The PDK used here is ASAP7 with modified .lib files: the timing, capacitance and power values were changed, while the .lef, .gds and wire RC files are unchanged. All results below are for the modified .lib, and differ from what the original PDK gives.

File: src/rtl/forest_vote_accum.sv
// Purpose : accumulates 1-bit tree votes per class, then picks the class with most votes.
// Latency : last transfer in cycle T -> out_valid in cycle T+NUM_CLASSES+1.
// Backpr. : in_ready drops while scanning/holding; the winner is held until out_ready.
// Ports   : clk/rst (async active-high); in_valid/in_ready/in_class/in_vote/in_last;
//           out_valid/out_ready/out_class/out_votes/out_sat.
module forest_vote_accum #(
    parameter int NUM_CLASSES = 6,
    parameter int CNT_W       = 6
) (
    input  logic             clk,
    input  logic             rst,
    input  logic             in_valid,
    output logic             in_ready,
    input  logic [3:0]       in_class,
    input  logic             in_vote,
    input  logic             in_last,
    output logic             out_valid,
    input  logic             out_ready,
    output logic [3:0]       out_class,
    output logic [CNT_W-1:0] out_votes,
    output logic             out_sat
);

    typedef enum logic [1:0] {ACCUM, SCAN, HOLD} state_t;

    localparam logic [CNT_W-1:0] CNT_MAX  = {CNT_W{1'b1}};
    localparam logic [3:0]       LAST_IDX = 4'(NUM_CLASSES - 1);

    state_t           r_state;
    state_t           w_next;
    logic             r_run;       // in_ready waits for the first edge after reset
    logic [CNT_W-1:0] r_cnt [NUM_CLASSES];
    logic             r_sat;
    logic [3:0]       r_idx;
    logic [3:0]       r_best_idx;
    logic [CNT_W-1:0] r_best_cnt;

    logic             w_xfer;
    logic             w_release;
    logic             w_scan_last;
    logic [CNT_W-1:0] w_scan_cnt;
    logic             w_better;
    logic [3:0]       w_new_idx;
    logic [CNT_W-1:0] w_new_cnt;

    assign w_xfer      = in_valid && in_ready;
    assign w_release   = (r_state == HOLD) && out_ready;
    assign w_scan_last = (r_state == SCAN) && (r_idx == LAST_IDX);

    // ---------------- FSM: state register ----------------
    always_ff @(posedge clk or posedge rst) begin
        if (rst) begin
            r_state <= ACCUM;
            r_run   <= 1'b0;
        end else begin
            r_state <= w_next;
            r_run   <= 1'b1;
        end
    end

    // ---------------- FSM: next state ----------------
    always_comb begin
        w_next = r_state;
        case (r_state)
            ACCUM:   if (w_xfer && in_last) w_next = SCAN;
            SCAN:    if (r_idx == LAST_IDX) w_next = HOLD;
            HOLD:    if (out_ready)         w_next = ACCUM;
            default: w_next = ACCUM;
        endcase
    end

    // ---------------- FSM: outputs ----------------
    always_comb begin
        in_ready  = (r_state == ACCUM) && r_run;
        out_valid = (r_state == HOLD);
    end

    // ---------------- vote counters ----------------
    // Out-of-range classes match no counter, so their vote is dropped while
    // in_last still moves the FSM on.
    always_ff @(posedge clk or posedge rst) begin
        if (rst) begin
            for (int c = 0; c < NUM_CLASSES; c++) r_cnt[c] <= '0;
            r_sat <= 1'b0;
        end else if (w_release) begin
            for (int c = 0; c < NUM_CLASSES; c++) r_cnt[c] <= '0;
            r_sat <= 1'b0;
        end else if (w_xfer && in_vote) begin
            for (int c = 0; c < NUM_CLASSES; c++) begin
                if (in_class == 4'(c)) begin
                    if (r_cnt[c] == CNT_MAX) r_sat    <= 1'b1;
                    else                     r_cnt[c] <= r_cnt[c] + 1'b1;
                end
            end
        end
    end

    // ---------------- scan compare ----------------
    always_comb begin
        w_scan_cnt = '0;
        for (int c = 0; c < NUM_CLASSES; c++) begin
            if (r_idx == 4'(c)) w_scan_cnt = r_cnt[c];
        end
    end

    // Strictly greater only: ties keep the earlier (lower) index.
    assign w_better  = (w_scan_cnt > r_best_cnt);
    assign w_new_idx = w_better ? r_idx      : r_best_idx;
    assign w_new_cnt = w_better ? w_scan_cnt : r_best_cnt;

    always_ff @(posedge clk or posedge rst) begin
        if (rst) begin
            r_idx      <= '0;
            r_best_idx <= '0;
            r_best_cnt <= '0;
        end else if (r_state == SCAN) begin
            r_idx      <= w_scan_last ? 4'd0 : r_idx + 4'd1;
            r_best_idx <= w_new_idx;
            r_best_cnt <= w_new_cnt;
        end else begin
            // Outside SCAN the best is parked at class 0 / 0 votes for the next scan.
            r_idx      <= '0;
            r_best_idx <= '0;
            r_best_cnt <= '0;
        end
    end

    // ---------------- result registers ----------------
    // Loaded with the final compare on the edge that enters HOLD; stable otherwise.
    always_ff @(posedge clk or posedge rst) begin
        if (rst) begin
            out_class <= '0;
            out_votes <= '0;
            out_sat   <= 1'b0;
        end else if (w_scan_last) begin
            out_class <= w_new_idx;
            out_votes <= w_new_cnt;
            out_sat   <= r_sat;
        end
    end

endmodule

File: config.mk
export PLATFORM = asap7
export DESIGN_NAME = forest_vote_accum
export DESIGN_NICKNAME = d
export VERILOG_FILES = /design/src/rtl/forest_vote_accum.sv
export SDC_FILE = /design/constraint.sdc
export NUM_CORES = 1
export LEC_CHECK = 0
export BC_NLDM_LIB_FILES = /design/modified/asap7sc7p5t_AO_RVT_FF_nldm_211120.lib /design/modified/asap7sc7p5t_INVBUF_RVT_FF_nldm_220122.lib /design/modified/asap7sc7p5t_OA_RVT_FF_nldm_211120.lib /design/modified/asap7sc7p5t_SIMPLE_RVT_FF_nldm_211120.lib /design/modified/asap7sc7p5t_SEQ_RVT_FF_nldm_220123.lib
export BUFFER_PORTS_ARGS = -buffer_cell BUFx4_ASAP7_75t_R
export CAP_MARGIN = 20
export CORE_MARGIN = 1.2
export CORE_UTILIZATION = 35
export CORNER = BC
export CTS_CLUSTER_DIAMETER = 25
export DETAILED_ROUTE_END_ITERATION = 10
export PLACE_DENSITY = 0.51
export RECOVER_POWER = 100
export SLEW_MARGIN = 20
export SYNTH_ARGS = -nofsm -noshare
export SYNTH_HDL_FRONTEND = slang
export SYNTH_SLANG_ARGS = --single-unit
File: constraint.sdc
# times in ps, capacitances in fF
create_clock -name clk -period 284 [get_ports clk]
set_input_delay 42.6 -clock clk [delete_from_list [all_inputs] [get_ports clk]]
set_output_delay 42.6 -clock clk [all_outputs]
set_load 5 [all_outputs]
File: asap7_excerpts/config.mk
# From asap7/config.mk (excerpt)
# The design's config.mk overrides what is set with ?=.
export DONT_USE_CELLS          = *x1p*_ASAP7* *xp*_ASAP7*
export DONT_USE_CELLS          += SDF* ICG*
export PLACE_DENSITY ?= 0.60
export MIN_ROUTING_LAYER       ?= M2
export MIN_CLK_ROUTING_LAYER   ?= M4
export MAX_ROUTING_LAYER       ?= M7
File: asap7_excerpts/tech.lef
# From asap7/lef/asap7_tech_1x_201209.lef (excerpt)
LAYER M1
  TYPE ROUTING ;
  DIRECTION VERTICAL ;
  PITCH 0.036 ;
  WIDTH 0.018 ;
END M1
LAYER M2
  TYPE ROUTING ;
  DIRECTION HORIZONTAL ;
  WIDTH 0.018 ;
  PITCH 0.045 0.036 ;
END M2
LAYER M3
  TYPE ROUTING ;
  DIRECTION VERTICAL ;
  PITCH 0.036 ;
  WIDTH 0.018 ;
END M3
LAYER M4
  TYPE ROUTING ;
  DIRECTION HORIZONTAL ;
  PITCH 0.048 ;
  WIDTH 0.024 ;
END M4
LAYER M5
  TYPE ROUTING ;
  DIRECTION VERTICAL ;
  PITCH 0.048 ;
  WIDTH 0.024 ;
END M5
LAYER M6
  TYPE ROUTING ;
  DIRECTION HORIZONTAL ;
  PITCH 0.064 ;
  WIDTH 0.032 ;
END M6
LAYER M7
  TYPE ROUTING ;
  DIRECTION VERTICAL ;
  PITCH 0.064 ;
  WIDTH 0.032 ;
  TYPE ROUTING ;
  DIRECTION VERTICAL ;
END M7
# From asap7/lef/asap7sc7p5t_28_R_1x_220121a.lef (excerpt)
SITE asap7sc7p5t
  CLASS CORE ;
  SIZE 0.054 BY 0.270 ;
END asap7sc7p5t
File: asap7_excerpts/setRC.tcl
# From asap7/setRC.tcl (excerpt)
# kohm/um and fF/um, for estimates until the routed wires are extracted.
set_layer_rc -layer M2 -resistance 4.62311E-02 -capacitance 1.84542E-01
set_layer_rc -layer M3 -resistance 3.63251E-02 -capacitance 1.53955E-01
set_layer_rc -layer M4 -resistance 2.03083E-02 -capacitance 1.89434E-01
set_layer_rc -layer M5 -resistance 1.93005E-02 -capacitance 1.71593E-01
set_layer_rc -layer M6 -resistance 1.18619E-02 -capacitance 1.76146E-01
set_layer_rc -layer M7 -resistance 1.25311E-02 -capacitance 1.47030E-01
set_wire_rc -signal -resistance 3.23151E-02 -capacitance 1.73323E-01
set_wire_rc -clock -resistance 5.13971E-02 -capacitance 1.44549E-01
File: asap7_excerpts/modified/cells.lib
/* modified .lib (not the original values) */
/* Excerpt of the modified library that the flow read. It holds, for a selection of cell families,
   the type with the most instances after synthesis of the first run. It also covers part of the
   worst setup path after layout of the first run. Delay tables are given for some arcs of that
   path, cut to the rows and columns near its slews and loads. Of an arc's conditions, only those
   that set its delay on the path are kept. Further tables are examples, with their first few index
   points only. All files have the units and conditions of the first. Everything else is left out.
   */
/* /design/modified/asap7sc7p5t_AO_RVT_FF_nldm_211120.lib (modified) */
library (asap7sc7p5t_AO_RVT_FF_nldm_211120) {
  delay_model : table_lookup;
  capacitive_load_unit (1,ff);
  leakage_power_unit : "1pW";
  time_unit : "1ps";
  voltage_unit : "1V";
  input_threshold_pct_fall : 50;
  input_threshold_pct_rise : 50;
  nom_voltage : 0.77;
  output_threshold_pct_fall : 50;
  output_threshold_pct_rise : 50;
  slew_lower_threshold_pct_fall : 10;
  slew_lower_threshold_pct_rise : 10;
  slew_upper_threshold_pct_fall : 90;
  slew_upper_threshold_pct_rise : 90;
  lu_table_template (delay_template_7x7_x1) {
    variable_1 : input_net_transition;
    variable_2 : total_output_net_capacitance;
  }
  cell (AO21x1_ASAP7_75t_R) {
    area : 0.08748;
    leakage_power () {
      value : 86.936;
    }
    pin (Y) {
      direction : output;
      function : "(A1 * A2) + (B)";
    }
    pin (A1) {
      direction : input;
      capacitance : 0.434006;
      rise_capacitance : 0.434006;
      fall_capacitance : 0.428118;
    }
    pin (A2) {
      direction : input;
      capacitance : 0.443921;
      rise_capacitance : 0.443921;
      fall_capacitance : 0.443801;
    }
    pin (B) {
      direction : input;
      capacitance : 0.444124;
      rise_capacitance : 0.438773;
      fall_capacitance : 0.444124;
    }
  }
  cell (AO221x1_ASAP7_75t_R) {
    area : 0.1458;
    pin (Y) {
      direction : output;
      function : "(A1 * A2) + (B1 * B2) + (C)";
      timing () {
        related_pin : "A2";
        timing_sense : positive_unate;
        timing_type : combinational;
        when : "(A1 * B1 * !B2 * !C)";
        cell_fall (delay_template_7x7_x1) {
          index_1 ("5, 10, 20");
          index_2 ("2.88, 5.76, 11.52");
          values ( \
            "26.2408, 33.1974, 46.0633", \
            "27.2325, 34.1912, 47.0579", \
            "28.9277, 35.8865, 48.755" \
          );
        }
      }
    }
    pin (A1) {
      direction : input;
      capacitance : 0.367079;
      rise_capacitance : 0.361816;
      fall_capacitance : 0.367079;
    }
    pin (A2) {
      direction : input;
      capacitance : 0.343148;
      rise_capacitance : 0.341158;
      fall_capacitance : 0.343148;
    }
    pin (B1) {
      direction : input;
      capacitance : 0.399305;
      rise_capacitance : 0.399295;
      fall_capacitance : 0.399305;
    }
    pin (B2) {
      direction : input;
      capacitance : 0.37631;
      rise_capacitance : 0.37631;
      fall_capacitance : 0.372758;
    }
    pin (C) {
      direction : input;
      capacitance : 0.374088;
      rise_capacitance : 0.368682;
      fall_capacitance : 0.374088;
    }
  }
}
/* /design/modified/asap7sc7p5t_INVBUF_RVT_FF_nldm_220122.lib (modified) */
library (asap7sc7p5t_INVBUF_RVT_FF_nldm_211120) {
  lu_table_template (delay_template_7x7_x1) {
    variable_1 : input_net_transition;
    variable_2 : total_output_net_capacitance;
  }
  cell (BUFx2_ASAP7_75t_R) {
    area : 0.0729;
    leakage_power () {
      value : 54.7965;
    }
    pin (Y) {
      direction : output;
      function : "A";
    }
    pin (A) {
      direction : input;
      capacitance : 0.525108;
      rise_capacitance : 0.525108;
      fall_capacitance : 0.524802;
    }
  }
  cell (BUFx6f_ASAP7_75t_R) {
    area : 0.1458;
    pin (Y) {
      direction : output;
      function : "A";
      timing () {
        related_pin : "A";
        timing_sense : positive_unate;
        timing_type : combinational;
        cell_fall (delay_template_7x7_x1) {
          index_1 ("20, 40");
          index_2 ("11.52, 23.04");
          values ( \
            "16.4281, 20.2591", \
            "20.0865, 24.0002" \
          );
        }
      }
    }
    pin (A) {
      direction : input;
      capacitance : 1.21318;
      rise_capacitance : 1.21318;
      fall_capacitance : 1.20995;
    }
  }
  cell (INVx1_ASAP7_75t_R) {
    area : 0.04374;
    leakage_power () {
      value : 22.5052;
    }
    pin (Y) {
      direction : output;
      function : "!A";
    }
    pin (A) {
      direction : input;
      capacitance : 0.485438;
      rise_capacitance : 0.485411;
      fall_capacitance : 0.485438;
    }
  }
  cell (INVx2_ASAP7_75t_R) {
    area : 0.05832;
    pin (Y) {
      direction : output;
      function : "!A";
      timing () {
        related_pin : "A";
        timing_sense : negative_unate;
        timing_type : combinational;
        cell_rise (delay_template_7x7_x1) {
          index_1 ("10, 20, 40");
          index_2 ("1.44, 2.88, 5.76, 11.52");
          values ( \
            "5.6497, 7.67634, 11.0974, 17.9675", \
            "7.43306, 10.1366, 14.255, 21.122", \
            "9.8802, 13.456, 19.0441, 27.3091" \
          );
        }
      }
    }
    pin (A) {
      direction : input;
      capacitance : 0.937519;
      rise_capacitance : 0.936838;
      fall_capacitance : 0.937519;
    }
  }
}
/* /design/modified/asap7sc7p5t_OA_RVT_FF_nldm_211120.lib (modified) */
library (asap7sc7p5t_OA_RVT_FF_nldm_211120) {
  lu_table_template (delay_template_7x7_x1) {
    variable_1 : input_net_transition;
    variable_2 : total_output_net_capacitance;
  }
  power_lut_template (power_template_7x7_x1) {
    variable_1 : input_transition_time;
    variable_2 : total_output_net_capacitance;
  }
  cell (OA211x2_ASAP7_75t_R) {
    area : 0.11664;
    leakage_power () {
      value : 123.054;
    }
    pin (Y) {
      direction : output;
      function : "(A1 * B * C) + (A2 * B * C)";
      timing () {
        related_pin : "C";
        timing_sense : positive_unate;
        timing_type : combinational;
        when : "(A1 * A2 * B)";
        cell_fall (delay_template_7x7_x1) {
          index_1 ("10, 20");
          index_2 ("1.44, 2.88");
          values ( \
            "24.9434, 27.4818", \
            "27.7976, 30.3403" \
          );
        }
      }
      internal_power () {
        related_pin : "C";
        when : "(!A1 * A2 * B)";
        rise_power (power_template_7x7_x1) {
          index_1 ("5, 10");
          index_2 ("1.44, 2.88");
          values ( \
            "0.290245, 0.297833", \
            "0.287554, 0.294884" \
          );
        }
      }
    }
    pin (A1) {
      direction : input;
      capacitance : 0.432933;
      rise_capacitance : 0.429311;
      fall_capacitance : 0.432933;
    }
    pin (A2) {
      direction : input;
      capacitance : 0.456335;
      rise_capacitance : 0.456054;
      fall_capacitance : 0.456335;
    }
    pin (B) {
      direction : input;
      capacitance : 0.349614;
      rise_capacitance : 0.349614;
      fall_capacitance : 0.344233;
    }
    pin (C) {
      direction : input;
      capacitance : 0.357809;
      rise_capacitance : 0.357809;
      fall_capacitance : 0.351314;
    }
  }
}
/* /design/modified/asap7sc7p5t_SIMPLE_RVT_FF_nldm_211120.lib (modified) */
library (asap7sc7p5t_SIMPLE_RVT_FF_nldm_250407) {
  lu_table_template (delay_template_7x7) {
    variable_1 : input_net_transition;
    variable_2 : total_output_net_capacitance;
  }
  power_lut_template (power_template_7x7) {
    variable_1 : input_transition_time;
    variable_2 : total_output_net_capacitance;
  }
  cell (AND2x2_ASAP7_75t_R) {
    area : 0.08748;
    cell_leakage_power : 79.5089;
    leakage_power () {
      value : 79.5089;
    }
    pin (Y) {
      direction : output;
      function : "(A * B)";
      timing () {
        related_pin : "A";
        timing_sense : positive_unate;
        timing_type : combinational;
        cell_rise (delay_template_7x7) {
          index_1 ("5, 10");
          index_2 ("1.44, 2.88, 5.76");
          values ( \
            "18.1782, 21.2908, 26.6601", \
            "19.3915, 22.5012, 27.8634" \
          );
        }
      }
    }
    pin (A) {
      direction : input;
      capacitance : 0.571182;
      rise_capacitance : 0.571182;
      fall_capacitance : 0.559778;
    }
    pin (B) {
      direction : input;
      capacitance : 0.582781;
      rise_capacitance : 0.5819;
      fall_capacitance : 0.582781;
    }
  }
  cell (MAJx2_ASAP7_75t_R) {
    area : 0.13122;
    cell_leakage_power : 79.4298;
    leakage_power () {
      value : 79.4298;
    }
    pin (Y) {
      direction : output;
      function : "(A * B) + (A * C) + (B * C)";
      timing () {
        related_pin : "A";
        timing_sense : positive_unate;
        timing_type : combinational;
        cell_rise (delay_template_7x7) {
          index_1 ("5, 10");
          index_2 ("1.44, 2.88");
          values ( \
            "20.095, 23.2039", \
            "21.8414, 24.9456" \
          );
        }
      }
    }
    pin (A) {
      direction : input;
      capacitance : 0.673291;
      rise_capacitance : 0.673291;
      fall_capacitance : 0.672979;
    }
    pin (B) {
      direction : input;
      capacitance : 1.27571;
      rise_capacitance : 1.26444;
      fall_capacitance : 1.27571;
    }
    pin (C) {
      direction : input;
      capacitance : 1.0986;
      rise_capacitance : 1.096;
      fall_capacitance : 1.0986;
    }
  }
  cell (NAND2x1_ASAP7_75t_R) {
    area : 0.08748;
    cell_leakage_power : 76.6739;
    leakage_power () {
      value : 76.6739;
    }
    pin (Y) {
      direction : output;
      function : "(!A) + (!B)";
    }
    pin (A) {
      direction : input;
      capacitance : 0.895553;
      rise_capacitance : 0.895553;
      fall_capacitance : 0.867607;
    }
    pin (B) {
      direction : input;
      capacitance : 0.896856;
      rise_capacitance : 0.89552;
      fall_capacitance : 0.896856;
    }
  }
  cell (NAND2x2_ASAP7_75t_R) {
    area : 0.1458;
    pin (Y) {
      direction : output;
      function : "(!A) + (!B)";
      timing () {
        related_pin : "A";
        timing_sense : negative_unate;
        timing_type : combinational;
        cell_rise (delay_template_7x7) {
          index_1 ("10, 20, 40");
          index_2 ("2.88, 5.76, 11.52");
          values ( \
            "12.175, 16.3923, 24.6569", \
            "15.6807, 20.0806, 28.3711", \
            "20.8674, 26.6048, 35.8632" \
          );
        }
      }
    }
    pin (A) {
      direction : input;
      capacitance : 1.74224;
      rise_capacitance : 1.74224;
      fall_capacitance : 1.69004;
    }
    pin (B) {
      direction : input;
      capacitance : 1.84406;
      rise_capacitance : 1.8409;
      fall_capacitance : 1.84406;
    }
  }
  cell (NOR2x1_ASAP7_75t_R) {
    area : 0.08748;
    cell_leakage_power : 28.4412;
    leakage_power () {
      value : 28.4412;
    }
    pin (Y) {
      direction : output;
      function : "(!A * !B)";
      timing () {
        related_pin : "B";
        timing_sense : negative_unate;
        timing_type : combinational;
        cell_fall (delay_template_7x7) {
          index_1 ("20, 40, 80");
          index_2 ("0.72, 1.44, 2.88");
          values ( \
            "11.6296, 15.083, 20.6056", \
            "14.6734, 19.1623, 26.4098", \
            "18.7, 24.606, 34.1334" \
          );
        }
      }
    }
    pin (A) {
      direction : input;
      capacitance : 1.04586;
      rise_capacitance : 1.01064;
      fall_capacitance : 1.04586;
    }
    pin (B) {
      direction : input;
      capacitance : 1.06002;
      rise_capacitance : 1.06002;
      fall_capacitance : 1.05814;
    }
  }
  cell (OR3x1_ASAP7_75t_R) {
    area : 0.08748;
    cell_leakage_power : 67.7102;
    leakage_power () {
      value : 67.7102;
    }
    pin (Y) {
      direction : output;
      function : "(A) + (B) + (C)";
      internal_power () {
        related_pin : "C";
        rise_power (power_template_7x7) {
          index_1 ("5, 10");
          index_2 ("0.72, 1.44, 2.88");
          values ( \
            "0.346977, 0.358332, 0.367651", \
            "0.338339, 0.347368, 0.358063" \
          );
        }
      }
    }
    pin (A) {
      direction : input;
      capacitance : 0.568715;
      rise_capacitance : 0.568715;
      fall_capacitance : 0.567646;
    }
    pin (B) {
      direction : input;
      capacitance : 0.533473;
      rise_capacitance : 0.52327;
      fall_capacitance : 0.533473;
    }
    pin (C) {
      direction : input;
      capacitance : 0.562253;
      rise_capacitance : 0.550852;
      fall_capacitance : 0.562253;
    }
  }
  cell (OR4x1_ASAP7_75t_R) {
    area : 0.10206;
    pin (Y) {
      direction : output;
      function : "(A) + (B) + (C) + (D)";
      timing () {
        related_pin : "D";
        timing_sense : positive_unate;
        timing_type : combinational;
        cell_fall (delay_template_7x7) {
          index_1 ("10, 20, 40, 80");
          index_2 ("0.72, 1.44, 2.88");
          values ( \
            "26.7978, 29.731, 34.527", \
            "28.3342, 31.2753, 36.0712", \
            "30.7583, 33.7619, 38.6269", \
            "34.2326, 37.316, 42.3025" \
          );
        }
      }
    }
    pin (A) {
      direction : input;
      capacitance : 0.571529;
      rise_capacitance : 0.571529;
      fall_capacitance : 0.570181;
    }
    pin (B) {
      direction : input;
      capacitance : 0.533871;
      rise_capacitance : 0.523865;
      fall_capacitance : 0.533871;
    }
    pin (C) {
      direction : input;
      capacitance : 0.532731;
      rise_capacitance : 0.521709;
      fall_capacitance : 0.532731;
    }
    pin (D) {
      direction : input;
      capacitance : 0.548485;
      rise_capacitance : 0.536503;
      fall_capacitance : 0.548485;
    }
  }
  cell (TIEHIx1_ASAP7_75t_R) {
    area : 0.04374;
    cell_leakage_power : 0.856198;
    leakage_power () {
      value : 0.856198;
    }
    pin (H) {
      direction : output;
      function : "1";
    }
  }
  cell (XNOR2x2_ASAP7_75t_R) {
    area : 0.16038;
    cell_leakage_power : 131.21;
    leakage_power () {
      value : 131.21;
    }
    pin (Y) {
      direction : output;
      function : "(A * B) + (!A * !B)";
      timing () {
        related_pin : "A";
        timing_sense : non_unate;
        timing_type : combinational;
        cell_rise (delay_template_7x7) {
          index_1 ("5, 10, 20");
          index_2 ("1.44, 2.88, 5.76");
          values ( \
            "15.3441, 17.022, 20.0344", \
            "16.1991, 17.881, 20.8903", \
            "17.6955, 19.3753, 22.3924" \
          );
        }
      }
    }
    pin (A) {
      direction : input;
      capacitance : 1.0606;
      rise_capacitance : 1.05431;
      fall_capacitance : 1.0606;
    }
    pin (B) {
      direction : input;
      capacitance : 0.994053;
      rise_capacitance : 0.994053;
      fall_capacitance : 0.899853;
    }
  }
}
/* /design/modified/asap7sc7p5t_SEQ_RVT_FF_nldm_220123.lib (modified) */
library (asap7sc7p5t_SEQ_RVT_FF_nldm_220123) {
  lu_table_template (delay_template_7x7) {
    variable_1 : input_net_transition;
    variable_2 : total_output_net_capacitance;
  }
  power_lut_template (passive_power_template_7x1) {
    variable_1 : input_transition_time;
  }
  cell (DFFASRHQNx1_ASAP7_75t_R) {
    area : 0.37908;
    leakage_power () {
      value : 219.272;
    }
    pin (QN) {
      direction : output;
      function : "IQN";
      timing () {
        related_pin : "CLK";
        timing_sense : non_unate;
        timing_type : rising_edge;
        cell_fall (delay_template_7x7) {
          index_1 ("10, 20, 40");
          index_2 ("0.72, 1.44, 2.88");
          values ( \
            "44.9044, 49.5339, 56.9875", \
            "48.211, 52.8332, 60.2969", \
            "53.1081, 57.7264, 65.1793" \
          );
        }
      }
    }
    pin (CLK) {
      direction : input;
      capacitance : 0.377364;
      rise_capacitance : 0.377364;
      fall_capacitance : 0.377219;
      internal_power () {
        when : "(!D * !RESETN * !SETN * !QN)";
        rise_power (passive_power_template_7x1) {
          index_1 ("5, 10, 20");
          values ( \
            "0.317775, 0.313177, 0.308723" \
          );
        }
      }
    }
    pin (D) {
      direction : input;
      capacitance : 0.467572;
      rise_capacitance : 0.467572;
      fall_capacitance : 0.465383;
    }
    pin (RESETN) {
      direction : input;
      capacitance : 0.602182;
      rise_capacitance : 0.602182;
      fall_capacitance : 0.600227;
    }
    pin (SETN) {
      direction : input;
      capacitance : 0.873345;
      rise_capacitance : 0.871582;
      fall_capacitance : 0.873345;
    }
    ff (IQN,IQNN) {
      clear : "!SETN";
      clocked_on : "CLK";
      next_state : "!D";
      preset : "!RESETN";
    }
  }
}
Results with the modified .lib:
# --- The excerpt's cells in the synthesized netlist of the first run ---
synth_cells_by_type:
  columns: ["lib_cell", "count", "total_area_um2"]
  rows:
  - ["DFFASRHQNx1", 65, 24.640]
  - ["INVx1", 50, 2.187]
  - ["OR3x1", 41, 3.587]
  - ["AND2x2", 25, 2.187]
  - ["NAND2x1", 23, 2.012]
  - ["BUFx2", 22, 1.604]
  - ["OA211x2", 19, 2.216]
  - ["OR4x1", 17, 1.735]
  - ["NOR2x1", 16, 1.400]
  - ["AO21x1", 14, 1.225]
  - ["XNOR2x2", 8, 1.283]
  - ["BUFx6f", 3, 0.437]
  - ["AO221x1", 2, 0.292]
  - ["MAJx2", 2, 0.262]
  - ["NAND2x2", 1, 0.146]
  - ["INVx2", 1, 0.058]
  - ["TIEHIx1", 1, 0.044]
  - ["other types (19)", 98, 11.139]
  - ["total", 408, 56.454]

# --- Slew, load and delay along the final worst setup path of the first run ---
# Loads are pin plus wire capacitance. Wire resistance can move a delay away from a plain table lookup.
layout_launch:
  path_type: "register to register"
  launch_clock_arrival_ps: 34.7
layout_path_arcs:
  columns: ["lib_cell", "arc", "edges", "input_wire_delay_ps", "in_slew_ps", "load_fF", "arc_delay_ps"]
  rows:
  - ["DFFASRHQNx1", "CLK to QN", "rise to fall", 0.0, 10.8, 1.29, 48.8]
  - ["BUFx6f", "A to Y", "fall to fall", 0.1, 21.3, 13.31, 16.9]
  - ["INVx2", "A to Y", "fall to rise", 1.1, 12.9, 4.87, 10.7]
  - ["OR4x1", "B to Y", "rise to rise", 0.5, 16.0, 5.92, 27.5]
  - ["NOR2x1", "B to Y", "rise to fall", 1.0, 40.2, 1.27, 18.1]
  - ["OR4x1", "D to Y", "fall to fall", 0.1, 23.0, 0.96, 29.6]
  - ["OA211x2", "C to Y", "fall to fall", 0.1, 11.6, 1.17, 24.9]
  - ["AO221x1", "A2 to Y", "fall to fall", 0.1, 9.0, 5.18, 32.3]
  - ["NAND2x2", "A to Y", "fall to rise", 0.7, 29.8, 5.68, 22.9]
  - ["OA211x2", "A2 to Y", "rise to rise", 0.7, 28.2, 0.76, 20.3]
layout_path_end:
  arrival_ps: 291.0
  required_time_ps: 303.7
  setup_slack_ps: 12.6

Results with the modified .lib:
==> results of run 1 <==
-- sequential cells by signal, indices dropped and copies added, names as in the netlist, 2 cells and up --
register	flops
out_votes	6
r_idx	4
r_state	2
r_best_cnt	6
r_cnt	36
out_class	4
r_best_idx	4
-- worst paths after layout --
check	slack, ps	endpoint	startpoint
max reg2reg	13	r_best_cnt[2]$_DFF_PP0_	r_idx[1]$_DFF_PP0_
max in group asynchronous	210	r_cnt[2]$_DFFE_PP0P_	rst
max	13	r_best_cnt[2]$_DFF_PP0_	r_idx[1]$_DFF_PP0_
min	21	r_state[0]$_DFFE_PP0P_	in_last
min reg2reg	49	r_cnt[17]$_DFFE_PP0P_	r_cnt[17]$_DFFE_PP0P_
min in group asynchronous	43	r_cnt[19]$_DFFE_PP0P_	rst
-- through the flow --
stage	worst slack [ps]	total power [mW]	utilization, %	area (um2)	instances
2_1_floorplan	20.9	1.77	-	59.3	473
3_3_place_gp	22.5	1.86	40.4	63.4	573
3_5_place_dp	17.5	1.87	40.4	63.4	573
4_1_cts	15.5	2.16	41.5	65.1	589
5_1_grt	4.28	2.22	41.4	65.0	589
6_report	12.6	2.15	41.4	65.0	589
-- kinds of logic (layout without fill, tap and decap cells) --
| logic type | count (synthesis) | after routing |
|---|---|---|
| xor+xnor | 11 | 11 |
| buf+inv | 82 | 106 |
| other cells | 1 | 66 |
| flops | 65 | 65 |
| compound gates | 81 | 81 |
| simple gates | 166 | 166 |
| fa+ha+maj | 2 | 2 |
-- cell usage after synthesis (2+ instances only) --
| library cell | count | area [um2] |
|---|---|---|
| NAND2x1_ASAP7_75t_R | 23 | 2.01 |
| OA211x2_ASAP7_75t_R | 19 | 2.22 |
| OAI21x1_ASAP7_75t_R | 15 | 1.75 |
| BUFx2_ASAP7_75t_R | 22 | 1.60 |
| AOI21x1_ASAP7_75t_R | 6 | 0.700 |
| AO21x1_ASAP7_75t_R | 14 | 1.22 |
| AO32x1_ASAP7_75t_R | 3 | 0.350 |
| AND3x1_ASAP7_75t_R | 25 | 2.19 |
| INVx1_ASAP7_75t_R | 50 | 2.19 |
| BUFx6f_ASAP7_75t_R | 3 | 0.437 |
| AND4x1_ASAP7_75t_R | 5 | 0.510 |
| OR2x2_ASAP7_75t_R | 9 | 0.787 |
| OR4x1_ASAP7_75t_R | 17 | 1.74 |
| XOR2x2_ASAP7_75t_R | 3 | 0.481 |
| AND2x2_ASAP7_75t_R | 25 | 2.19 |
| DFFASRHQNx1_ASAP7_75t_R | 65 | 24.6 |
| NOR2x1_ASAP7_75t_R | 16 | 1.40 |
| AOI221x1_ASAP7_75t_R | 3 | 0.612 |
| AO221x1_ASAP7_75t_R | 2 | 0.292 |
| OR5x1_ASAP7_75t_R | 2 | 0.233 |
| OR3x1_ASAP7_75t_R | 41 | 3.59 |
| AO31x2_ASAP7_75t_R | 3 | 0.700 |
| XNOR2x2_ASAP7_75t_R | 8 | 1.28 |
| BUFx3_ASAP7_75t_R | 6 | 0.525 |
| MAJx2_ASAP7_75t_R | 2 | 0.262 |
| AO22x1_ASAP7_75t_R | 2 | 0.262 |
| OA21x2_ASAP7_75t_R | 9 | 0.919 |
| OA222x2_ASAP7_75t_R | 2 | 0.350 |
-- final cells by class --
class	count	area share, %
inverter	51	3.45
sequential	65	37.9
clock inverter	4	0.471
multi-input combinational	260	41.5
tie	66	4.44
tap	92	4.13
clock buffer	12	2.18
timing repair buffer	39	5.94
-- per-layer routing --
metal	share of wire, %	up-vias
M6	0	0
M3	49	207
M7	0	-
M5	2.3	0
M1	-	1497
M2	42	2315
M4	7.1	28
-- placed cells by master, fill, tap and decap left out, types with 6 or more instances in the layout --
cell,Yosys,routed
OR3x1_ASAP7_75t_R,41,41
OAI21x1_ASAP7_75t_R,15,15
NAND2x1_ASAP7_75t_R,23,23
AO21x1_ASAP7_75t_R,14,14
AND2x2_ASAP7_75t_R,25,25
AOI21x1_ASAP7_75t_R,6,6
BUFx3_ASAP7_75t_R,6,6
XNOR2x2_ASAP7_75t_R,8,8
OR4x1_ASAP7_75t_R,17,17
AND3x1_ASAP7_75t_R,25,25
TIEHIx1_ASAP7_75t_R,1,66
DFFASRHQNx1_ASAP7_75t_R,65,65
OA21x2_ASAP7_75t_R,9,9
OA211x2_ASAP7_75t_R,19,19
OR2x2_ASAP7_75t_R,9,9
INVx1_ASAP7_75t_R,50,51
NOR2x1_ASAP7_75t_R,16,16
BUFx2_ASAP7_75t_R,22,7
BUFx4_ASAP7_75t_R,0,31
-- report_power, final --
group,switching [mW],internal [mW]
Clock,0.109,0.179
Combinational,0.502,0.713
Sequential,0.139,0.504
==> results.yml, run 1 <==
cells_and_area:
  area_delta_synth_final_pct: 15.1
  layout.nets: 502
  layout-drive-gt1-share_pct: 27.8
  multi_input_comb_area_um2: 27.0
  regArea_um2: 24.6
  antenna_cells: 0
  filler_cell_count: 785
clock_tree:
  post-cts-setup-buffers: 0
  cts_sink_count: 65
  tritoncts: "built"
  cts_resized: 0
  clk_pin_slew_ps: 12
  cts-root-buf: "BUFx4_ASAP7_75t_R"
  insertion_delay_ps: 36
  htree_num_levels: 3
  cts.path.max_buffers: 2
  cts_buffers: 9
  cts-hold-fix-buffers: 0
worst_setup_path:
  timing_worst_setup_path_type: "reg2reg"
  cp-end-kind: "flip-flop"
  critPathBufInv: 2
  crit_family: "simple AND/OR/NAND/NOR gates"
  critical_path_peak_fanout: 15
  critical_path.slowest_cell: "DFFASRHQNx1_ASAP7_75t_R"
  timing.critical_path.arrival_ps: 291
  path_depth: 9
  worstSetupStartpointType: "flip-flop"
  critPathMaxStageDelay_ps: 49
  worst_r2r_path_depth: 9
  worst-endpoint-required_ps: 304
  crit_chain: "BUFx6f -> INVx2 -> OR4x1 -> NOR2x1 -> OR4x1 -> OA211x2 -> AO221x1 -> NAND2x2 -> OA211x2"
route:
  first_pass_iters: 4
  ant_nets: 0
  drt_iter0_drc: 119
  wl_m3_um: 585
  post_drt_via_cell_ratio: 6.87
  detail_route_m4_wl_um: 86
  wirelength_m2_um: 502
  totalWireLength_mm: 1.20
  number_of_drc_violations_after_detailed_routing: 0
  detailroute.via_count: 4047
  per_cell_routed_wire_length_um: 2.04
timing:
  rsz0062_at_grt: "false"
  drv_slew: 0
  max_slew_margin_pct: 53.9
  timing.setup.tns_ps: 0
  clock_period_minus_worst_slack_ps: 271
  period_share_pct: 95.6
  timing_worst_slew_pin_value_ps: 148
  timing_hold_violations_final: 0
  worst_hold_slack_ps: 21.4
  setup_violations: 0
  timing.clock.skew_ps: 2.59
  max_freq_mhz: 3680
synthesis:
  average_cell_area_after_synthesis_um2: 0.138
  netlist_instances: 408
  synth-simple-area-share_pct: 26.7
  synth.cell_area_um2: 56.5
  synth_comb_area_leader: "simple AND/OR/NAND/NOR gates"
  main_flop_type_after_synthesis: "DFFASRHQNx1_ASAP7_75t_R"
  synth_async_sr_flop_share_pct: 100
  synth_seq_area_share_pct: 43.6
  synthXorXnorAreaFrac_pct: 3.12
  synth-compound-area-share_pct: 17.4
  ys_types: 36
  yosys.area_share.adder_pct: 0.465
  number_of_flip_flops_and_latches_in_the_synthesized_netlist: 65
  synthesis.yosys.warnings: 1
hold_path:
  holdPathStages: 2
  hold_class: "in2reg"
grt:
  busiest_layer: "M2"
  grt_remaining_overflow: 0
  grt_start_max_net_pins: 66
  grt.m4_usage_pct: 1.55
  global_route.usage.m3_pct: 12.8
  groute.usage.overall_pct: 6.66
  via_count_of_the_first_global_routing_pass: 3626
  m2_usage_pct: 16.0
  grt_pass1_wl_mm: 1.89
floorplanning:
  placement_rows: 46
  initial_standard_cell_utilization_of_the_core_pct: 36.0
  die-height_um: 15.1
  die_width_um: 15.1
  core_region_area_um2: 157
  design.die.area_um2: 228
  num_io_pins: 23
run_status:
  outcome: "finished clean"
power:
  power.density_mw_per_mm2: 33000
  cellLeakagePower_nw: 30.6
  max-vdd-ir-drop_v: 0.00797
placed_design:
  post-dp-hpwl_um: 878
  io_buffers: 22
  gp_congestion: 0.605
flow_run:
  max_cap_violations: 0
No activity file was read; power rests on OpenSTA's default activity.
==> run 2: changes to the inputs <==
--- a/config.mk
+++ b/config.mk
@@ -9,11 +9,11 @@
 export BUFFER_PORTS_ARGS = -buffer_cell BUFx4_ASAP7_75t_R
 export CAP_MARGIN = 20
 export CORE_MARGIN = 1.2
-export CORE_UTILIZATION = 35
+export CORE_UTILIZATION = 53
 export CORNER = BC
 export CTS_CLUSTER_DIAMETER = 25
 export DETAILED_ROUTE_END_ITERATION = 10
-export PLACE_DENSITY = 0.51
+export PLACE_DENSITY = 0.71
 export RECOVER_POWER = 100
 export SLEW_MARGIN = 20
 export SYNTH_ARGS = -nofsm -noshare
==> constraint.sdc (replaced) <==
# times in ps, capacitances in fF
create_clock -name clk -period 284 [get_ports clk]
set_input_delay 42.6 -clock clk [delete_from_list [all_inputs] [get_ports clk]]
set_output_delay 42.6 -clock clk [all_outputs]
set_load 0.5 [all_outputs]
Results with the modified .lib:
==> results.yml, run 2 (synthesized netlist as in run 1, its figures left out) <==
power:
  power.share.combinational_pct: 58.0
  cellLeakagePower_nw: 30.1
  power.density_mw_per_mm2: 31500
  sw_frac_of_total_pct: 35.1
  max-vdd-ir-drop_v: 0.0140
  internal_power_of_the_cells_mw: 1.31
  share_clk_of_total_power_pct: 10.1
  netSwitchingPower_mw: 0.706
  seqPwrFrac_pct: 32.0
floorplanning:
  placement_rows: 37
  die_width_um: 12.7
  num_io_pins: 23
  initial_standard_cell_utilization_of_the_core_pct: 55.1
  die-height_um: 12.7
  core_region_area_um2: 102
  design.die.area_um2: 162
grt:
  grt_start_max_net_pins: 40
  grt_pass1_wl_mm: 1.72
  via_count_of_the_first_global_routing_pass: 3474
  groute.usage.overall_pct: 8.21
  grt_remaining_overflow: 0
worst_setup_path:
  cp-end-kind: "flip-flop"
  worst_r2r_path_depth: 9
  worstReg2RegEnd: "r_best_idx[2]$_DFF_PP0_"
  critical_path_peak_fanout: 15
  r2r_setup_slack_ps: 5
  worstSetupStartpointType: "flip-flop"
  r2r_start: "r_idx[1]$_DFF_PP0_"
  worst-endpoint-required_ps: 303
  timing_worst_setup_path_type: "reg2reg"
  timing.critical_path.arrival_ps: 298
cells_and_area:
  layout-drive-gt1-share_pct: 27.8
  area_delta_synth_final_pct: 13.1
  largest_reg_flops: 36
  largestRegisters: "r_cnt: 36 flops, out_votes: 6 flops, r_best_cnt: 6 flops"
  layout_commonest_cell: "TIEHIx1_ASAP7_75t_R"
  layout_common_cells: "66 x TIEHIx1_ASAP7_75t_R, 65 x DFFASRHQNx1_ASAP7_75t_R, 50 x INVx1_ASAP7_75t_R, 41 x OR3x1_ASAP7_75t_R"
  antenna_cells: 0
  final_core_util_pct: 62.3
  regMostFlops: "r_cnt"
  layout.nets: 501
timing:
  worst_hold_slack_ps: 19.7
  setup_violations: 0
  clock_period_minus_worst_slack_ps: 279
  period_share_pct: 98.2
  timing.clock.skew_ps: 2.74
  timing.setup.tns_ps: 0
  max_slew_margin_pct: 59.9
  rsz0062_at_grt: "false"
  timing_hold_violations_final: 0
  timing_worst_slew_pin_value_ps: 128
  drv_slew: 0
  max_freq_mhz: 3580
route:
  totalWireLength_mm: 1.09
  drt_iter0_drc: 148
  post_drt_via_cell_ratio: 6.97
  first_pass_iters: 4
  per_cell_routed_wire_length_um: 1.91
  ant_nets: 0
  number_of_drc_violations_after_detailed_routing: 0
  detailroute.via_count: 3973
hold_path:
  hold_class: "in2reg"
  worstHoldEndpoint: "r_state[0]$_DFFE_PP0P_"
  holdPathStages: 2
  holdCritStartpoint: "in_last"
clock_tree:
  cts-hold-fix-buffers: 0
  tritoncts: "built"
  htree_num_levels: 3
  cts_sink_count: 65
  cts_buffers: 9
  cts-root-buf: "BUFx2_ASAP7_75t_R"
  clk_pin_slew_ps: 17
  insertion_delay_ps: 34
  cts.path.max_buffers: 2
placed_design:
  post-dp-hpwl_um: 821
  io_buffers: 22
  gp_congestion: 0.613
flow_run:
  max_cap_violations: 0
run_status:
  outcome: "finished clean"
run 2: metrics by stage:
stage               std cells  cell area (um2)  power, mW  worst slack [ps]
floorplan                 473             59.3       1.73              20.9
detailed placement        551             62.4       1.79              10.7
global route              570             63.8       2.08             0.426
global placement          551             62.4       1.78              15.2
finish                    570             63.8       2.01              5.01
CTS                       567             63.7       1.99              6.96
run 2: what timing repair did:
item | 4_1_cts | 5_1_grt
setup endpoints to repair | 0 | 6
gates resized for setup | 0 | 0
setup buffers | 0 | 3
run 2: cell type report:
type	count	area [um2]
well taps	74	2.16
tie cells	66	2.89
flip-flops and latches	65	24.6
repair buffers	38	3.66
inverters	51	2.25
clock inverters	6	0.496
clock buffers	10	0.802
multi-input cells	260	27.0
fillers	602	38.7
run 2: worst max-delay path, stage by stage (launching register included):
cell and delay [ps]:
DFFASRHQNx1_ASAP7_75t_R 51, BUFx6f_ASAP7_75t_R 16, INVx2_ASAP7_75t_R 12, OR4x1_ASAP7_75t_R 27, NOR2x1_ASAP7_75t_R 18, OR4x1_ASAP7_75t_R 29
OA211x2_ASAP7_75t_R 25, AO221x1_ASAP7_75t_R 34, NAND2x2_ASAP7_75t_R 24, OA211x2_ASAP7_75t_R 21
run 2: worst max-delay path by stage:
stage / start / to / slack [ps] / cells past startpoint
CTS: r_idx[3]$_DFF_PP0_ / r_best_idx[2]$_DFF_PP0_ / 7 / 8
detailed placement: r_idx[3]$_DFF_PP0_ / r_best_idx[2]$_DFF_PP0_ / 11 / 8
finish: r_idx[1]$_DFF_PP0_ / r_best_idx[2]$_DFF_PP0_ / 5 / 9
global route: r_idx[1]$_DFF_PP0_ / r_best_idx[2]$_DFF_PP0_ / 0.4 / 9
global placement: r_idx[3]$_DFF_PP0_ / r_best_idx[2]$_DFF_PP0_ / 15 / 8
floorplan: r_idx[1]$_DFF_PP0_ / r_best_cnt[4]$_DFF_PP0_ / 21 / 11
run 2: layer usage:
layer | share of wire (%) | up-vias | wire length, um | GRT usage, %
M1 | - | 1495 | - | -
M7 | 0 | - | 0 | 0
M5 | 2.1 | 0 | 23 | 2.23
M4 | 8.9 | 25 | 97 | 2.58
M3 | 48 | 227 | 528 | 15.6
M6 | 0 | 0 | 0 | 0
M2 | 41 | 2226 | 442 | 20.0
run 2: power groups by stage:
stage | logic (mW) | clock network, mW | registers [mW]
floorplan | 1.09 | 0 | 0.635
global placement | 1.13 | 0 | 0.649
detailed placement | 1.14 | 0 | 0.651
CTS | 1.14 | 0.205 | 0.644
global route | 1.21 | 0.215 | 0.653
finish | 1.17 | 0.202 | 0.643
==> run 3: changes to the inputs <==
--- a/config.mk
+++ b/config.mk
@@ -5,8 +5,9 @@
 export SDC_FILE = /design/constraint.sdc
 export NUM_CORES = 1
 export LEC_CHECK = 0
+export ABC_AREA = 1
 export BC_NLDM_LIB_FILES = /design/modified/asap7sc7p5t_AO_RVT_FF_nldm_211120.lib /design/modified/asap7sc7p5t_INVBUF_RVT_FF_nldm_220122.lib /design/modified/asap7sc7p5t_OA_RVT_FF_nldm_211120.lib /design/modified/asap7sc7p5t_SIMPLE_RVT_FF_nldm_211120.lib /design/modified/asap7sc7p5t_SEQ_RVT_FF_nldm_220123.lib
-export BUFFER_PORTS_ARGS = -buffer_cell BUFx4_ASAP7_75t_R
+export BUFFER_PORTS_ARGS = -buffer_cell BUFx3_ASAP7_75t_R
 export CAP_MARGIN = 20
 export CORE_MARGIN = 1.2
 export CORE_UTILIZATION = 53
Results with the modified .lib:
==> results.yml, run 3 <==
run_status:
  outcome: "finished clean"
synthesis:
  average_cell_area_after_synthesis_um2: 0.132
  synth.largest_area_cell: "DFFASRHQNx1_ASAP7_75t_R"
  synth_async_sr_flop_share_pct: 100
  yosys-top-cells-count: "93 x INVx1_ASAP7_75t_R, 65 x DFFASRHQNx1_ASAP7_75t_R, 55 x NAND2x1_ASAP7_75t_R"
  yosysMostFrequentCell: "INVx1_ASAP7_75t_R"
  netlist_top_cells_area: "DFFASRHQNx1_ASAP7_75t_R 41%, NAND2x1_ASAP7_75t_R 8.0%, INVx1_ASAP7_75t_R 6.8%"
  ys_types: 33
  fraction_of_post_synthesis_cell_area_in_the_top_cell_type_by_area_pct: 41.2
  netlist_instances: 453
  main_flop_type_after_synthesis: "DFFASRHQNx1_ASAP7_75t_R"
  synth.cell_area_um2: 59.9
  synthesis.yosys.warnings: 1
  number_of_flip_flops_and_latches_in_the_synthesized_netlist: 65
  synth_seq_area_share_pct: 41.2
timing:
  drv_slew: 0
  rsz0062_at_grt: "false"
  clock_period_minus_worst_slack_ps: 268
  period_share_pct: 94.2
  max_slew_margin_pct: 55.5
  timing.clock.skew_ps: 3.09
  timing_worst_slew_pin_value_ps: 142
  worst_hold_slack_ps: 5.62
  timing.setup.tns_ps: 0
  timing_hold_violations_final: 0
  setup_violations: 0
  max_freq_mhz: 3740
worst_setup_path:
  timing_worst_setup_path_type: "reg2reg"
  timing.critical_path.arrival_ps: 286
  r2r_setup_slack_ps: 16
  critical_path_peak_fanout: 10
  worstSetupStartpointType: "flip-flop"
  cp-end-kind: "flip-flop"
  worst-endpoint-required_ps: 303
clock_tree:
  insertion_delay_ps: 34
  cts-hold-fix-buffers: 0
  cts_buffers: 9
  cts-root-buf: "BUFx2_ASAP7_75t_R"
  tritoncts: "built"
  cts_sink_count: 65
  cts.path.max_buffers: 2
  htree_num_levels: 3
  clk_pin_slew_ps: 16
  cts_resized: 0
power:
  max-vdd-ir-drop_v: 0.0114
  cellLeakagePower_nw: 32.3
  power.density_mw_per_mm2: 25400
grt:
  grt_start_max_net_pins: 37
  grt_remaining_overflow: 0
  groute.usage.overall_pct: 8.59
  grt_pass1_wl_mm: 1.86
  via_count_of_the_first_global_routing_pass: 3891
route:
  detailroute.via_count: 4218
  per_cell_routed_wire_length_um: 1.76
  ant_nets: 0
  number_of_drc_violations_after_detailed_routing: 0
  drt_iter0_drc: 84
  first_pass_iters: 3
  totalWireLength_mm: 1.12
  post_drt_via_cell_ratio: 6.65
cells_and_area:
  layout-drive-gt1-share_pct: 19.9
  layout_commonest_cell: "INVx1_ASAP7_75t_R"
  largest_reg_flops: 36
  layout_common_cells: "93 x INVx1_ASAP7_75t_R, 66 x TIEHIx1_ASAP7_75t_R, 65 x DFFASRHQNx1_ASAP7_75t_R, 55 x NAND2x1_ASAP7_75t_R, 32 x AO21x1_ASAP7_75t_R"
  area_delta_synth_final_pct: 14.0
  filler_cell_count: 630
  largestRegisters: "r_cnt: 36 flops, out_votes: 6 flops, r_best_cnt: 6 flops"
  regMostFlops: "r_cnt"
  layout.nets: 563
  antenna_cells: 0
floorplanning:
  die_width_um: 13.0
  design.die.area_um2: 170
  num_io_pins: 23
  placement_rows: 38
  core_region_area_um2: 109
  die-height_um: 13.0
  initial_standard_cell_utilization_of_the_core_pct: 55.1
flow_run:
  max_cap_violations: 0
hold_path:
  hold_class: "in2reg"
placed_design:
  gp_congestion: 0.604
  io_buffers: 22
  post-dp-hpwl_um: 864
run 3: worst max-delay path, cell delays in order (launching register included):
cell	delay [ps]
DFFASRHQNx1_ASAP7_75t_R	57
NAND2x2_ASAP7_75t_R	26
NOR2x2_ASAP7_75t_R	27
NAND2x1_ASAP7_75t_R	15
NAND2x1_ASAP7_75t_R	13
OR4x1_ASAP7_75t_R	34
OAI21x1_ASAP7_75t_R	9
OAI21x1_ASAP7_75t_R	25
AOI211x1_ASAP7_75t_R	21
OAI21x1_ASAP7_75t_R	10
NAND2x2_ASAP7_75t_R	9
run 3: metrics by stage:
stage	worst slack, ps	total power, mW	std cells	area, um2	util [%]
after floorplan	26.6	1.34	518	62.7	-
after global placement	10.5	1.48	615	66.8	61.5
after detailed placement	6.57	1.49	615	66.8	61.5
after CTS	2.54	1.74	631	68.3	62.9
after global routing	7.63	1.80	634	68.2	62.8
final	16.4	1.73	634	68.2	62.8
run 3: where the power goes:
part	switching, mW	leakage (nW)	internal, mW
Clock	0.104	0.715	0.147
Combinational	0.517	23.6	0.460
Sequential	0.0857	8.02	0.418
run 3: path summary, 6_finish.rpt:
check                                 startpoint                       end  cells after the start
min                                    out_ready    r_state[1]$_DFFE_PP0P_                      2
max                           r_idx[3]$_DFF_PP0_  out_class[2]$_DFFE_PP0P_                     10
min in group asynchronous                    rst  out_class[3]$_DFFE_PP0P_                      2
min reg2reg                r_cnt[23]$_DFFE_PP0P_     r_cnt[22]$_DFFE_PP0P_                      1
max in group asynchronous                    rst     r_cnt[16]$_DFFE_PP0P_                      3
max reg2reg                   r_idx[3]$_DFF_PP0_  out_class[2]$_DFFE_PP0P_                     10
run 3: final cells by class:
cell class / count / area, um2 / area share [%]
tap: 76 / 2.22 / 3.25
sequential: 65 / 24.6 / 36.1
clock inverter: 3 / 0.233 / 0.342
inverter: 100 / 4.56 / 6.69
tie: 66 / 2.89 / 4.23
timing repair buffer: 33 / 2.61 / 3.83
multi-input combinational: 278 / 29.8 / 43.6
clock buffer: 13 / 1.30 / 1.90
run 3: layer usage:
| metal | GRT usage [%] | wire, um | share of wire [%] | up-vias |
|---|---|---|---|---|
| M3 | 16.6 | 552 | 49 | 212 |
| M4 | 1.81 | 83 | 7.4 | 28 |
| M6 | 0 | 0 | 0 | 0 |
| M7 | 0 | 0 | 0 | - |
| M5 | 2.72 | 28 | 2.5 | 0 |
| M1 | - | - | - | 1614 |
| M2 | 21.0 | 454 | 41 | 2364 |
run 3: cell families (layout without fill, tap and decap cells):
family	Yosys count	after routing	synth area share (%)
DFF	65	65	41.2
AOI/OAI and AO/OA	130	130	24.9
other	1	66	0.0731
and+or+nand+nor	147	147	24.6
buffers and inverters	109	149	9.01
xor gates and xnor gates	1	1	0.268
run 3: repair_timing:
item	4_1_cts	5_1_grt
endpoints found under the hold margin	0	0
setup buffers	0	3
setup endpoints to repair	0	18
